File: config.mk
export PLATFORM = asap7
export DESIGN_NAME = alu_seq_frontend
export DESIGN_NICKNAME = d
export VERILOG_FILES = /design/src/rtl/alu_seq_frontend.sv
export SDC_FILE = /design/constraint.sdc
export NUM_CORES = 1
export LEC_CHECK = 0
export ABC_CLOCK_PERIOD_IN_PS = 590
export BUFFER_PORTS_ARGS = -buffer_cell BUFx2_ASAP7_75t_R
export CORE_MARGIN = 2
export CORE_UTILIZATION = 54
export CORNER = TC
export DETAILED_ROUTE_END_ITERATION = 8
export GPL_TIMING_DRIVEN = 0
export HOLD_SLACK_MARGIN = 10.0
export PLACE_DENSITY = 0.8
export RECOVER_POWER = 50
export SYNTH_ARGS = -nofsm -noshare
export SYNTH_HDL_FRONTEND = slang
export SYNTH_SLANG_ARGS = --single-unit
File: constraint.sdc
# times in ps, capacitances in fF
create_clock -name clk -period 590 [get_ports clk]
set_input_delay 59 -clock clk [delete_from_list [all_inputs] [get_ports clk]]
set_output_delay 59 -clock clk [all_outputs]
set_load 5 [all_outputs]
File: src/rtl/alu_seq_frontend.sv
// Request sequencer in front of the 8-bit serial ALU: accepts one operation,
// streams its operand bytes, waits for the ALU end flag, returns a 16-bit result.
module alu_seq_frontend #(
  parameter int TIMEOUT_CYCLES = 64,
  parameter int CNT_W          = 7
) (
  input  logic        clk,
  input  logic        reset,
  input  logic        req_valid,
  output logic        req_ready,
  input  logic [1:0]  req_op,
  input  logic [15:0] req_x,
  input  logic [7:0]  req_y,
  output logic        rsp_valid,
  input  logic        rsp_ready,
  output logic [15:0] rsp_data,
  output logic        rsp_err,
  output logic        alu_begin,
  output logic [1:0]  alu_op_code,
  output logic [7:0]  alu_inbus,
  input  logic [7:0]  alu_outbus,
  input  logic        alu_end,
  output logic        busy,
  output logic [2:0]  state_dbg
);

  // Handshakes: a transfer happens on a rising clk edge where valid && ready;
  // rsp_data/rsp_err stay stable while rsp_valid is high and rsp_ready is low.
  typedef enum logic [2:0] {
    S_IDLE, S_START, S_LOAD, S_WAIT, S_CAPT_LO, S_RESP
  } state_t;

  localparam logic [CNT_W-1:0] WD_LAST = CNT_W'(TIMEOUT_CYCLES - 1);
  localparam logic [CNT_W-1:0] WD_ONE  = CNT_W'(1);

  state_t            state;
  logic [1:0]        op_q;
  logic [15:0]       x_q;
  logic [7:0]        y_q;
  logic [1:0]        idx;
  logic [CNT_W-1:0]  wd;
  logic [7:0]        hi_q;
  logic [1:0]        last_idx;

  assign state_dbg = state;
  assign last_idx  = (op_q == 2'b11) ? 2'd2 : 2'd1;

  // Load order: divide sends the 16-bit dividend high byte first, others send X[7:0]
  function automatic logic [7:0] byte_at(input logic [1:0] op, input logic [15:0] x,
                                         input logic [7:0] y, input logic [1:0] i);
    if (op == 2'b11) begin
      case (i)
        2'd0:    return x[15:8];
        2'd1:    return x[7:0];
        default: return y;
      endcase
    end
    return (i == 2'd0) ? x[7:0] : y;
  endfunction

  always_ff @(posedge clk or negedge reset) begin
    if (!reset) begin
      state       <= S_IDLE;
      op_q        <= 2'b00;
      x_q         <= 16'h0000;
      y_q         <= 8'h00;
      idx         <= 2'd0;
      wd          <= '0;
      hi_q        <= 8'h00;
      req_ready   <= 1'b1;
      rsp_valid   <= 1'b0;
      rsp_data    <= 16'h0000;
      rsp_err     <= 1'b0;
      alu_begin   <= 1'b0;
      alu_op_code <= 2'b00;
      alu_inbus   <= 8'h00;
      busy        <= 1'b0;
    end else begin
      case (state)
        S_IDLE: begin
          if (req_valid && req_ready) begin
            op_q      <= req_op;
            x_q       <= req_x;
            y_q       <= req_y;
            req_ready <= 1'b0;
            busy      <= 1'b1;
            if (req_op == 2'b11 && req_y == 8'h00) begin
              state     <= S_RESP;
              rsp_valid <= 1'b1;
              rsp_data  <= 16'hFFFF;
              rsp_err   <= 1'b1;
            end else begin
              state       <= S_START;
              alu_begin   <= 1'b1;
              alu_op_code <= req_op;
              idx         <= 2'd0;
            end
          end
        end
        S_START: begin
          alu_begin <= 1'b0;
          alu_inbus <= byte_at(op_q, x_q, y_q, 2'd0);
          idx       <= 2'd0;
          state     <= S_LOAD;
        end
        S_LOAD: begin
          if (idx == last_idx) begin
            alu_inbus <= 8'h00;
            wd        <= '0;
            state     <= S_WAIT;
          end else begin
            idx       <= idx + 2'd1;
            alu_inbus <= byte_at(op_q, x_q, y_q, idx + 2'd1);
          end
        end
        S_WAIT: begin
          // alu_end wins over the watchdog on the final cycle
          if (alu_end) begin
            hi_q  <= alu_outbus;
            state <= S_CAPT_LO;
          end else if (wd == WD_LAST) begin
            state       <= S_RESP;
            rsp_valid   <= 1'b1;
            rsp_data    <= 16'h0000;
            rsp_err     <= 1'b1;
            alu_op_code <= 2'b00;
          end else begin
            wd <= wd + WD_ONE;
          end
        end
        S_CAPT_LO: begin
          state       <= S_RESP;
          rsp_valid   <= 1'b1;
          rsp_err     <= 1'b0;
          alu_op_code <= 2'b00;
          rsp_data    <= op_q[1] ? {hi_q, alu_outbus} : {{8{hi_q[7]}}, hi_q};
        end
        S_RESP: begin
          if (rsp_ready) begin
            state     <= S_IDLE;
            rsp_valid <= 1'b0;
            rsp_data  <= 16'h0000;
            rsp_err   <= 1'b0;
            busy      <= 1'b0;
            req_ready <= 1'b1;
          end
        end
        default: state <= S_IDLE;
      endcase
    end
  end

endmodule

# After elaboration in Yosys (flattened, before gate mapping)
# Cells that the tools add are included.
dict set report op_classes {
  n_addsub 2
  n_eq_ne 20
  mux 55
  reduce_logical 21
}
# cell n
set ops {}
lappend ops {{$mux W16} 5}
lappend ops {{$pmux W16 S4} 1}
lappend ops {{$mux W8} 6}
lappend ops {{$pmux W8 S2} 2}
lappend ops {{$mux W7} 3}
lappend ops {{$mux W3} 6}
lappend ops {{$ne A2 B2 Y1 const B} 9}
lappend ops {{$pmux W3 S6} 1}
lappend ops {{$mux W2} 8}
lappend ops {{$mux W15} 1}
lappend ops {{$mux W1} 14}
lappend ops {{$pmux W7 S2} 1}
lappend ops {{$pmux W2 S3} 2}
lappend ops {{$reduce_and A4 Y1} 3}
lappend ops {{$logic_not A8 Y1} 1}
lappend ops {{$pmux W1 S4} 2}
lappend ops {{$reduce_bool A2 Y1} 4}
lappend ops {{$add A7 B1 Y7 const B} 1}
lappend ops {{$eq A7 B6 Y1 const B} 1}
lappend ops {{$eq A3 B2 Y1 const B} 2}
lappend ops {{$eq A3 B3 Y1 const B} 2}
lappend ops {{$pmux W1 S2} 3}
lappend ops {{$reduce_and A3 Y1} 2}
lappend ops {{$reduce_and A6 Y1} 1}
lappend ops {{other kinds (13)} 17}
dict set report word_totals {
  reg_bits 77
  out_inout_bits 34
  elab_cells 113
}

# Logic depth before layout (Yosys ltp)
# Gate-level depths: netlist of the first run.
dict set report depth {
  depth_word 8
  mapped_depth 7
  depth_no_buf 5
}

# Worst setup path before layout of the first run
# OpenSTA, ideal clock, no wires.
dict set report synth_path {
  kind {register to register}
  from {reg wd[0]}
  to {reg rsp_data[15]}
  arrival_ps 300.6
  path_slack_ps 265.8
  stages_incl_launch_ff 7
  path_buffers 1
  period_less_slack_ps 324.2
  path_cell_list {DFFASRHQNx1 OR3x2 OR5x1 OR3x1 AO31x2 BUFx12f AOI21x1}
}
dict set report synth_via {
  elab_chain_cells 3
}
# element line_no
set synth_rtl {}
lappend synth_rtl {{start: declaration} 41} ;# logic [CNT_W-1:0] wd;
lappend synth_rtl {{start signal: assignment} 128} ;# wd <= wd + WD_ONE;
lappend synth_rtl {{$eq A7 B6 Y1} 121} ;# end else if (wd == WD_LAST) begin
lappend synth_rtl {{$ne A2 B2 Y1 (no source line)} --}
lappend synth_rtl {{$reduce_and A6 Y1 (no source line)} --}
lappend synth_rtl {{end signal: assignment} 136} ;# rsp_data <= op_q[1] ? {hi_q, alu_outbus} : {{8{hi_q[7]}}, hi_q};
lappend synth_rtl {{end: declaration} 16} ;# output logic [15:0] rsp_data,
# No other way between the ends.
# A chain may end at the register's enable or synchronous reset.

# Worst setup path in the final report of the first run
dict set report layout_path {
  from {reg wd[0]}
  to {reg rsp_valid}
}
dict set report layout_via {
  elab_chain_cells 3
}
# element line_no
set layout_rtl {}
lappend layout_rtl {{$eq A7 B6 Y1} 121}
lappend layout_rtl {{$ne A2 B2 Y1 (no source line)} --}
lappend layout_rtl {{$reduce_and A6 Y1 (no source line)} --}
lappend layout_rtl {{end signal: assignment} 123} ;# rsp_valid <= 1'b1;
lappend layout_rtl {{end signal: assignment} 133} ;# rsp_valid <= 1'b1;
lappend layout_rtl {{end signal: assignment} 141} ;# rsp_valid <= 1'b0;
lappend layout_rtl {{end: declaration} 14} ;# output logic rsp_valid,
# No other way between the ends.

==> results of run 1 <==
final cells by class:
type,instances,share of cell area
clock inverter,1,0.0009411
tap,78,0.02936
timing repair buffer,87,0.08187
tie,77,0.04348
inverter,51,0.03030
clock buffer,15,0.02654
multi-input combinational,288,0.3787
sequential,77,0.3768
buffer,26,0.03200
flip-flops by register name (all words and copies together) (netlist names):
signal / count
rsp_data: 16
x_q: 16
alu_inbus: 8
hi_q: 8
y_q: 8
wd: 7
state_dbg: 3
alu_op_code: 2
idx: 2
op_q: 2
alu_begin: 1
busy: 1
req_ready: 1
rsp_err: 1
rsp_valid: 1
metrics by stage:
step           hold slack (ps)  utilization  worst slack (ps)
6_report                 13.48       0.6846             239.1
5_1_grt                  10.09       0.6846             232.1
4_1_cts                  11.44       0.6812             242.2
3_5_place_dp             58.45       0.6618             242.3
3_3_place_gp             57.74       0.6561             246.8
2_1_floorplan            32.33            -             265.8
routing by layer:
metal	share of wire	up-vias
M6	0	0
M3	0.48	375
M4	0.13	51
M1	-	1795
M5	0.033	0
M2	0.35	2561
M7	0	-
logic make-up after synthesis:
group	share of synthesized area
other	0.0006900
buffers and inverters	0.07613
and+or+nand+nor	0.2148
AOI/OAI and AO/OA	0.2429
DFF	0.4604
xor gates and xnor gates	0.005060
power by group through the flow:
| stage | Clock (uW) | Combinational (uW) | Sequential, uW |
|---|---|---|---|
| 4_1_cts | 119 | 567 | 327 |
| 3_3_place_gp | 0 | 557 | 330 |
| 3_5_place_dp | 0 | 566 | 331 |
| 5_1_grt | 125 | 593 | 332 |
| 2_1_floorplan | 0 | 474 | 320 |
| 6_report | 118 | 566 | 327 |
how the worst max path moves through the flow:
| stage | endpoint | slack (ps) | cells after the start |
|---|---|---|---|
| after floorplan | rsp_data[15]$_DFFE_PN0P_ | 266 | 6 |
| after global placement | rsp_err$_DFFE_PN0P_ | 247 | 6 |
| after detailed placement | rsp_valid$_DFFE_PN0P_ | 242 | 6 |
| after CTS | rsp_valid$_DFFE_PN0P_ | 242 | 6 |
| after global routing | rsp_valid$_DFFE_PN0P_ | 232 | 6 |
| final | rsp_valid$_DFFE_PN0P_ | 239 | 6 |
cells in the final DEF (no fill, tap or decap), types with 3 or more instances in the layout:
cell	Yosys	final
AOI221x1	6	6
OA22x2	11	11
OAI21x1	7	7
AOI21x1	19	19
OR3x1	11	11
DFFASRHQNx1	77	77
AND4x1	13	13
BUFx4	0	9
AO22x1	4	4
NAND2x1	10	10
INVx1	49	49
AND4x2	7	7
AO21x1	69	69
NOR2x1	50	50
OA211x2	4	4
AND2x2	17	17
BUFx8	2	5
BUFx10	0	3
TIEHIx1	1	77
OR2x4	5	5
BUFx2	18	105
AND3x1	18	18
OA21x2	12	12
OR2x2	6	6
what timing repair did:
action / 4_1_cts / 5_1_grt
hold buffers: 1 / 12
resized for setup: 0 / 0
endpoints found under the hold margin: 2 / 12
==> results.yml, run 1 <==
run_status:
  status: "completed"
routing:
  drc: 0
  wl_m2_um: 489
  dr.pass1.iters: 4
  via_per_inst: 6.831
  ant_nets: 0
  drt-total-wl_mm: 1.394
  dr_wl_m3_um: 674
  m4_wirelength_um: 184
  drt_iter0_markers: 120
  dr_total_vias: 4782
  wire_per_inst_um: 1.991
finish:
  diodes: 0
  instances_no_fill: 700
  register_area_sq_um: 29.19
  area_growth_pct: 22.19
  fill_cells: 625
  final_area_sq_um: 77.46
  final_nets: 656
  drive_above_1_share: 0.3199
  multi_input_area_sq_um: 29.34
grt:
  grt_first_pass_wirelength_mm: 2.214
  grt_util_m4: 0.02619
  busiest_layer: "M2"
  grtUsagem2: 0.1723
  grt_max_degree: 30
  grt_pass1_vias: 4386
  track_usage: 0.07587
  overflow: 0
  grt_util_m3: 0.1476
synthesis:
  syn_avg_cell_area_sq_um: 0.1431
  yosysTopAreaCell: "DFFASRHQNx1"
  synth_top_area_share: 0.4604
  synth_most_common_cell: "DFFASRHQNx1"
  netlist_area_sq_um: 63.39
  netlist_instances: 443
  synth_ff_type: "DFFASRHQNx1"
  ys_async_sr_fraction: 1.000
  synth_area_leaders: "DFFASRHQNx1, AO21x1, NOR2x1"
  synth_common_cells: "DFFASRHQNx1, AO21x1, NOR2x1"
  seq_area_frac_synth: 0.4604
  synth-seq-cells: 77
  ys.warnings.count: 1
  yosysUniqueCellTypes: 42
worst_hold_path:
  hp-class: "primary input to register"
  hold-path-endpoint: "y_q[2]$_DFFE_PN0P_"
  whs_path_depth: 2
  hold_start: "req_y[2]"
place:
  hpwl_mm: 1.076
  port_buffers: 72
  place_area_sq_um: 74.88
  place_inst: 671
  gp_congestion: 0.5706
power:
  combinationalPowerShare: 0.560
  pwr-share-clk: 0.117
  p_leak_uw: 0.05139
  p_seq_frac: 0.323
  p_switching_uw: 423.0
  power_density_nw_per_um2: 13060
  power_uw: 1012
  p_int_uw: 588.5
  irDropWorstVdd_mv: 6.186
  switching_share: 0.4182
critical_path:
  cp_max_fo: 10
  endpoint_kind: "register"
  path_buf_inv: 1
  critPathKind: "register to register"
  critPathTopFamily: "simple AND/OR/NAND/NOR gates"
  crit_chain: "OR3x2, OR5x1, OR3x1, AO31x2, BUFx12f, AOI21x1"
  crit_start: "wd[0]$_DFFE_PN0P_"
  r2r_start: "wd[0]$_DFFE_PN0P_"
  cp-start-kind: "register"
  ff2ff_path_depth: 6
  required_ps: 635
  crit_slowest_cell: "DFFASRHQNx1"
  cp.arrival_ps: 396
  r2r_end: "rsp_valid$_DFFE_PN0P_"
  cpPeakStageDelay_ps: 83
  r2r_slack_ps: 239
timing:
  finClkSkew_ps: 4.265
  finalSetupViolations: 0
  fmax_mhz: 2849
  max_slew.worst_pin.slew_ps: 134.6
  hold_viol_final: 0
  finalCriticalPeriod_ps: 350.9
  slew_violations: 0
  rsz0062_at_grt: "no"
  timing.setup.tns_ps: 0
  finalCritPeriodShare: 0.5948
  maxSlewHeadroom: 0.5792
clock_network:
  clk_pin_slew_ps: 24
  root_buffer: "BUFx4"
  cts_tree: "done"
  postCtsSetupBuffers: 0
  clock_latency_ps: 64
  htreeDepth: 3
  cts_buffer_depth: 2
  numCtsBuffers: 9
  cts.sinks: 77
flow_run:
  max_cap_violations: 0
die:
  die_h_um: 14.83
  rows: 39
  start_util: 0.5602
  pin_count: 73
  core_sq_um: 113.2
  dieArea_sq_um: 220.0
  die_width_um: 14.83
Power figures use the tool's default switching activity.
==> run 2, diff against run 1 <==
- ABC_CLOCK_PERIOD_IN_PS: 590 -> 310
- CORE_UTILIZATION: 54 -> 52
- PLACE_DENSITY: 0.8 -> 0.81
- clock period: 590 -> 310 ps (I/O delays scaled with it)
==> results.yml, run 2 (synthesis gave the netlist of run 1 again) <==
run_status:
  status: "completed"
critical_path:
  cp-start-kind: "register"
  crit_slowest_cell: "DFFASRHQNx1"
  critPathKind: "register to register"
  required_ps: 360
  r2r_start: "wd[2]$_DFFE_PN0P_"
  cpPeakStageDelay_ps: 68
  crit_chain: "OR3x2, OR5x1, NAND3x1, BUFx3, AO22x1, OA21x2"
  endpoint_kind: "register"
  r2r_slack_ps: 8
  ff2ff_path_depth: 6
  r2r_end: "wd[3]$_DFFE_PN0P_"
  cp.arrival_ps: 352
  cp_max_fo: 10
die:
  start_util: 0.5355
  rows: 40
  die_width_um: 15.04
  pin_count: 73
  dieArea_sq_um: 226.2
  core_sq_um: 118.4
  die_h_um: 15.04
clock_network:
  cts_buffer_depth: 2
  numCtsBuffers: 9
  cts.sinks: 77
  clock_latency_ps: 64
  root_buffer: "BUFx4"
  clk_pin_slew_ps: 24
  cts_tree: "done"
  htreeDepth: 3
timing:
  fmax_mhz: 3312
  maxSlewHeadroom: 0.5351
  rsz0062_at_grt: "no"
  finalCriticalPeriod_ps: 302.0
  slew_violations: 0
  finalSetupViolations: 0
  hold_viol_final: 0
  finClkSkew_ps: 4.409
  finalCritPeriodShare: 0.9741
  max_slew.worst_pin.slew_ps: 148.8
worst_hold_path:
  whs_path_depth: 4
  hold_start: "req_x[4]"
  hold-path-endpoint: "x_q[4]$_DFFE_PN0P_"
  hp-class: "primary input to register"
routing:
  wire_per_inst_um: 1.912
  drc: 0
  drt-total-wl_mm: 1.463
  ant_nets: 0
  via_per_inst: 6.616
  dr.pass1.iters: 3
  dr_total_vias: 5061
  drt_iter0_markers: 86
power:
  p_leak_uw: 0.05574
  irDropWorstVdd_mv: 13.57
  power_density_nw_per_um2: 23690
grt:
  grtUsagem2: 0.1681
  grt_pass1_vias: 4719
  overflow: 0
  grt_first_pass_wirelength_mm: 2.335
  track_usage: 0.07777
  grt_max_degree: 32
  busiest_layer: "M2"
  grt_util_m4: 0.02723
  grt_util_m3: 0.1623
finish:
  area_growth_pct: 29.46
  layout_common_cells: "BUFx2, DFFASRHQNx1, TIEHIx1, AO21x1, NOR2x1"
  final_nets: 719
  diodes: 0
  reg.largest.list: "rsp_data (16), x_q (16)"
  drive_above_1_share: 0.3839
  fin_util: 0.6932
  instances_no_fill: 765
  layout_commonest_cell: "BUFx2"
place:
  hpwl_mm: 1.073
  gp_congestion: 0.5702
  place_inst: 673
  port_buffers: 72
flow_run:
  max_cap_violations: 0
run 2: power breakdown:
| part | total, uW | switching (uW) | internal (uW) |
|---|---|---|---|
| combinational | 1110 | 595 | 518 |
| clock | 212 | 101 | 111 |
| sequential | 618 | 122 | 496 |
run 2: how the worst max path moves through the flow:
stage	cells past startpoint	startpoint	endpoint	slack (ps)
2_1_floorplan	6	wd[0]$_DFFE_PN0P_	rsp_data[15]$_DFFE_PN0P_	-3
3_3_place_gp	6	wd[0]$_DFFE_PN0P_	rsp_err$_DFFE_PN0P_	-21
3_5_place_dp	6	wd[0]$_DFFE_PN0P_	rsp_err$_DFFE_PN0P_	-25
4_1_cts	6	state_dbg[1]$_DFFE_PN0P_	hi_q[2]$_DFFE_PN0P_	9
5_1_grt	6	wd[2]$_DFFE_PN0P_	wd[3]$_DFFE_PN0P_	3
6_report	6	wd[2]$_DFFE_PN0P_	wd[3]$_DFFE_PN0P_	8
run 2: cell type report:
class                      instances  area, sq um
timing repair buffer             150        11.04
clock inverter                     2       0.1458
multi-input combinational        288        29.34
sequential                        77        29.19
inverter                          51        2.362
tie                               77        3.368
tap                               80        2.333
buffer                            26        2.479
fill                             626        36.32
clock buffer                      14        1.823
run 2: worst max-delay path: cells and delay by family, from the launching register on:
| family | cells | cell delay [ps] |
|---|---|---|
| buffers and inverters | 1 | 36 |
| and+or+nand+nor | 3 | 133 |
| AOI/OAI and AO/OA | 2 | 50 |
| DFF | 1 | 68 |
run 2: layer usage:
layer / part of all wire / wire, um / vias up
M1: - / - / 1921
M2: 0.35 / 513 / 2759
M3: 0.51 / 750 / 332
M4: 0.10 / 153 / 49
M5: 0.031 / 45 / 0
M6: 0 / 0 / 0
M7: 0 / 0 / -
run 2: per-stage QoR:
stage               worst slack, ps  cell area, sq um  power (uW)  setup TNS, ps  hold slack (ps)
detailed placement           -24.72             74.94        1706         -253.4            49.91
finish                        8.037             82.07        1944              0            17.93
floorplan                    -2.995             66.72        1512         -29.95            4.332
global placement             -21.12             74.30        1686         -221.8            55.55
CTS                           8.984             82.55        1941              0            16.75
global route                  3.319             82.07        2010              0            14.43
run 2: what timing repair did:
action / in CTS / in global routing
hold endpoints to repair: 55 / 0
resized for setup: 0 / 1
pin swaps: 1 / 0
hold buffers: 73 / 0
endpoints found under the setup margin: 18 / 1
setup buffers: 3 / 0
==> run 3, diff against run 2 <==
- PLACE_DENSITY: 0.81 -> 0.78
- SETUP_SLACK_MARGIN: default -> 30.0
- SKIP_CTS_REPAIR_TIMING: default -> 1
==> results.yml, run 3 (synthesis gave the netlist of run 1 again) <==
routing:
  dr.pass1.iters: 4
  drt-total-wl_mm: 1.486
  drc: 0
  dr_total_vias: 5153
  ant_nets: 0
  wl_m2_um: 517
  top_layer_used: "M5"
  drt_iter0_markers: 79
  m4_wirelength_um: 163
  wire_per_inst_um: 1.888
  via_per_inst: 6.548
  dr_wl_m3_um: 745
finish:
  final_nets: 741
  layout_commonest_cell: "BUFx2"
  area_growth_pct: 33.95
  layout_common_cells: "BUFx2, DFFASRHQNx1, TIEHIx1, AO21x1, NOR2x1"
  instances_no_fill: 787
  final_area_sq_um: 84.91
  diodes: 0
  reg.largest.list: "rsp_data (16), x_q (16)"
  drive_above_1_share: 0.4130
timing:
  timing.setup.tns_ps: -78.11
  hold_viol_final: 0
  holdWs_ps: 17.77
  fmax_mhz: 3161
  maxSlewHeadroom: 0.5256
  rsz0062_at_grt: "yes"
  finClkSkew_ps: 4.111
  worst_slack_ps: -6.375
  finalCriticalPeriod_ps: 316.4
  finalCritPeriodShare: 1.021
  max_slew.worst_pin.slew_ps: 151.8
  finalSetupViolations: 21
  slew_violations: 0
critical_path:
  endpoint_kind: "register"
  r2r_end: "wd[3]$_DFFE_PN0P_"
  r2r_start: "wd[1]$_DFFE_PN0P_"
  cp-start-kind: "register"
  cp_max_fo: 4
  critPathKind: "register to register"
  cp.arrival_ps: 367
  r2r_slack_ps: -6
  crit_slowest_cell: "DFFASRHQNx1"
  crit_chain: "OR3x2, OR5x1, BUFx3, NAND3x2, BUFx6f, BUFx6f, AO22x2, OA21x2"
  crit_top_cell: "BUFx6f"
  ff2ff_path_depth: 8
  cpPeakStageDelay_ps: 77
  required_ps: 361
die:
  core_sq_um: 118.4
  die_h_um: 15.04
  pin_count: 73
  start_util: 0.5355
  dieArea_sq_um: 226.2
  die_width_um: 15.04
  rows: 40
clock_network:
  clock_latency_ps: 64
  numCtsBuffers: 9
  cts.sinks: 77
  cts_buffer_depth: 2
  root_buffer: "BUFx4"
  clk_pin_slew_ps: 24
  cts_tree: "done"
  htreeDepth: 3
run_status:
  violations: "setup timing"
  status: "finished, violations left"
place:
  hpwl_mm: 1.082
  place_area_sq_um: 75.29
  gp_congestion: 0.5703
  port_buffers: 72
  dp_worst_setup_slack_ps: -24.96
  place_inst: 673
grt:
  grt_max_degree: 33
  grt_first_pass_wirelength_mm: 2.149
  grt_pass1_vias: 4205
  overflow: 0
  track_usage: 0.07171
worst_hold_path:
  hold_start: "req_op[1]"
  whs_path_depth: 4
  hp-class: "primary input to register"
  hold-path-endpoint: "alu_op_code[1]$_DFFE_PN0P_"
flow_run:
  max_cap_violations: 0
power:
  irDropWorstVdd_mv: 11.94
  power_density_nw_per_um2: 23470
  p_leak_uw: 0.06159
[run 3: cell types whose count changed in the layout (fill, tap and decap cells not counted), sizes merged]
cell  before  now
BUF      190  211
INV       53   54
[run 3: metrics by stage]
stage,power [uW],util
floorplan,1521,-
global placement,1697,0.6305
detailed placement,1716,0.6360
CTS,1903,0.6506
global route,2062,0.7172
finish,1993,0.7172
[run 3: cell type report]
cell class	instances	area [sq um]
Buffer	26	2.712
Clock buffer	13	1.516
Clock inverter	3	0.2187
Fill cell	598	33.48
Inverter	51	2.391
Multi-Input combinational cell	288	29.87
Sequential cell	77	29.19
Tap cell	80	2.333
Tie cell	77	3.368
Timing Repair Buffer	172	13.31
[run 3: worst max-delay path by stage]
| stage | startpoint | to | slack, ps | depth (start not counted) |
|---|---|---|---|---|
| floorplan | wd[0]$_DFFE_PN0P_ | rsp_data[15]$_DFFE_PN0P_ | -3 | 6 |
| finish | wd[1]$_DFFE_PN0P_ | wd[3]$_DFFE_PN0P_ | -6 | 8 |
| detailed placement | wd[0]$_DFFE_PN0P_ | rsp_data[5]$_DFFE_PN0P_ | -25 | 6 |
| global placement | wd[0]$_DFFE_PN0P_ | rsp_valid$_DFFE_PN0P_ | -21 | 6 |
| global route | wd[1]$_DFFE_PN0P_ | rsp_data[5]$_DFFE_PN0P_ | -14 | 7 |
| CTS | wd[0]$_DFFE_PN0P_ | rsp_data[5]$_DFFE_PN0P_ | -24 | 6 |
[run 3: layer usage]
metal	global-route usage	vias to the layer above
M1	-	1963
M2	0.1585	2775
M3	0.1423	358
M4	0.02585	57
M5	0.02450	0
M6	0	0
M7	0	-
[run 3: where the power goes]
group | switching, uW | leakage [uW] | internal, uW
Sequential | 127 | 0.0132 | 496
Clock | 102 | 0.00209 | 91.3
Combinational | 611 | 0.0463 | 565
[run 3: critical path: cells and delay by family, from the launching register on]
kind / cells / cell delay (ps)
and+or+nand+nor: 3 / 116
DFF: 1 / 77
buffers and inverters: 3 / 67
AOI/OAI and AO/OA: 2 / 41
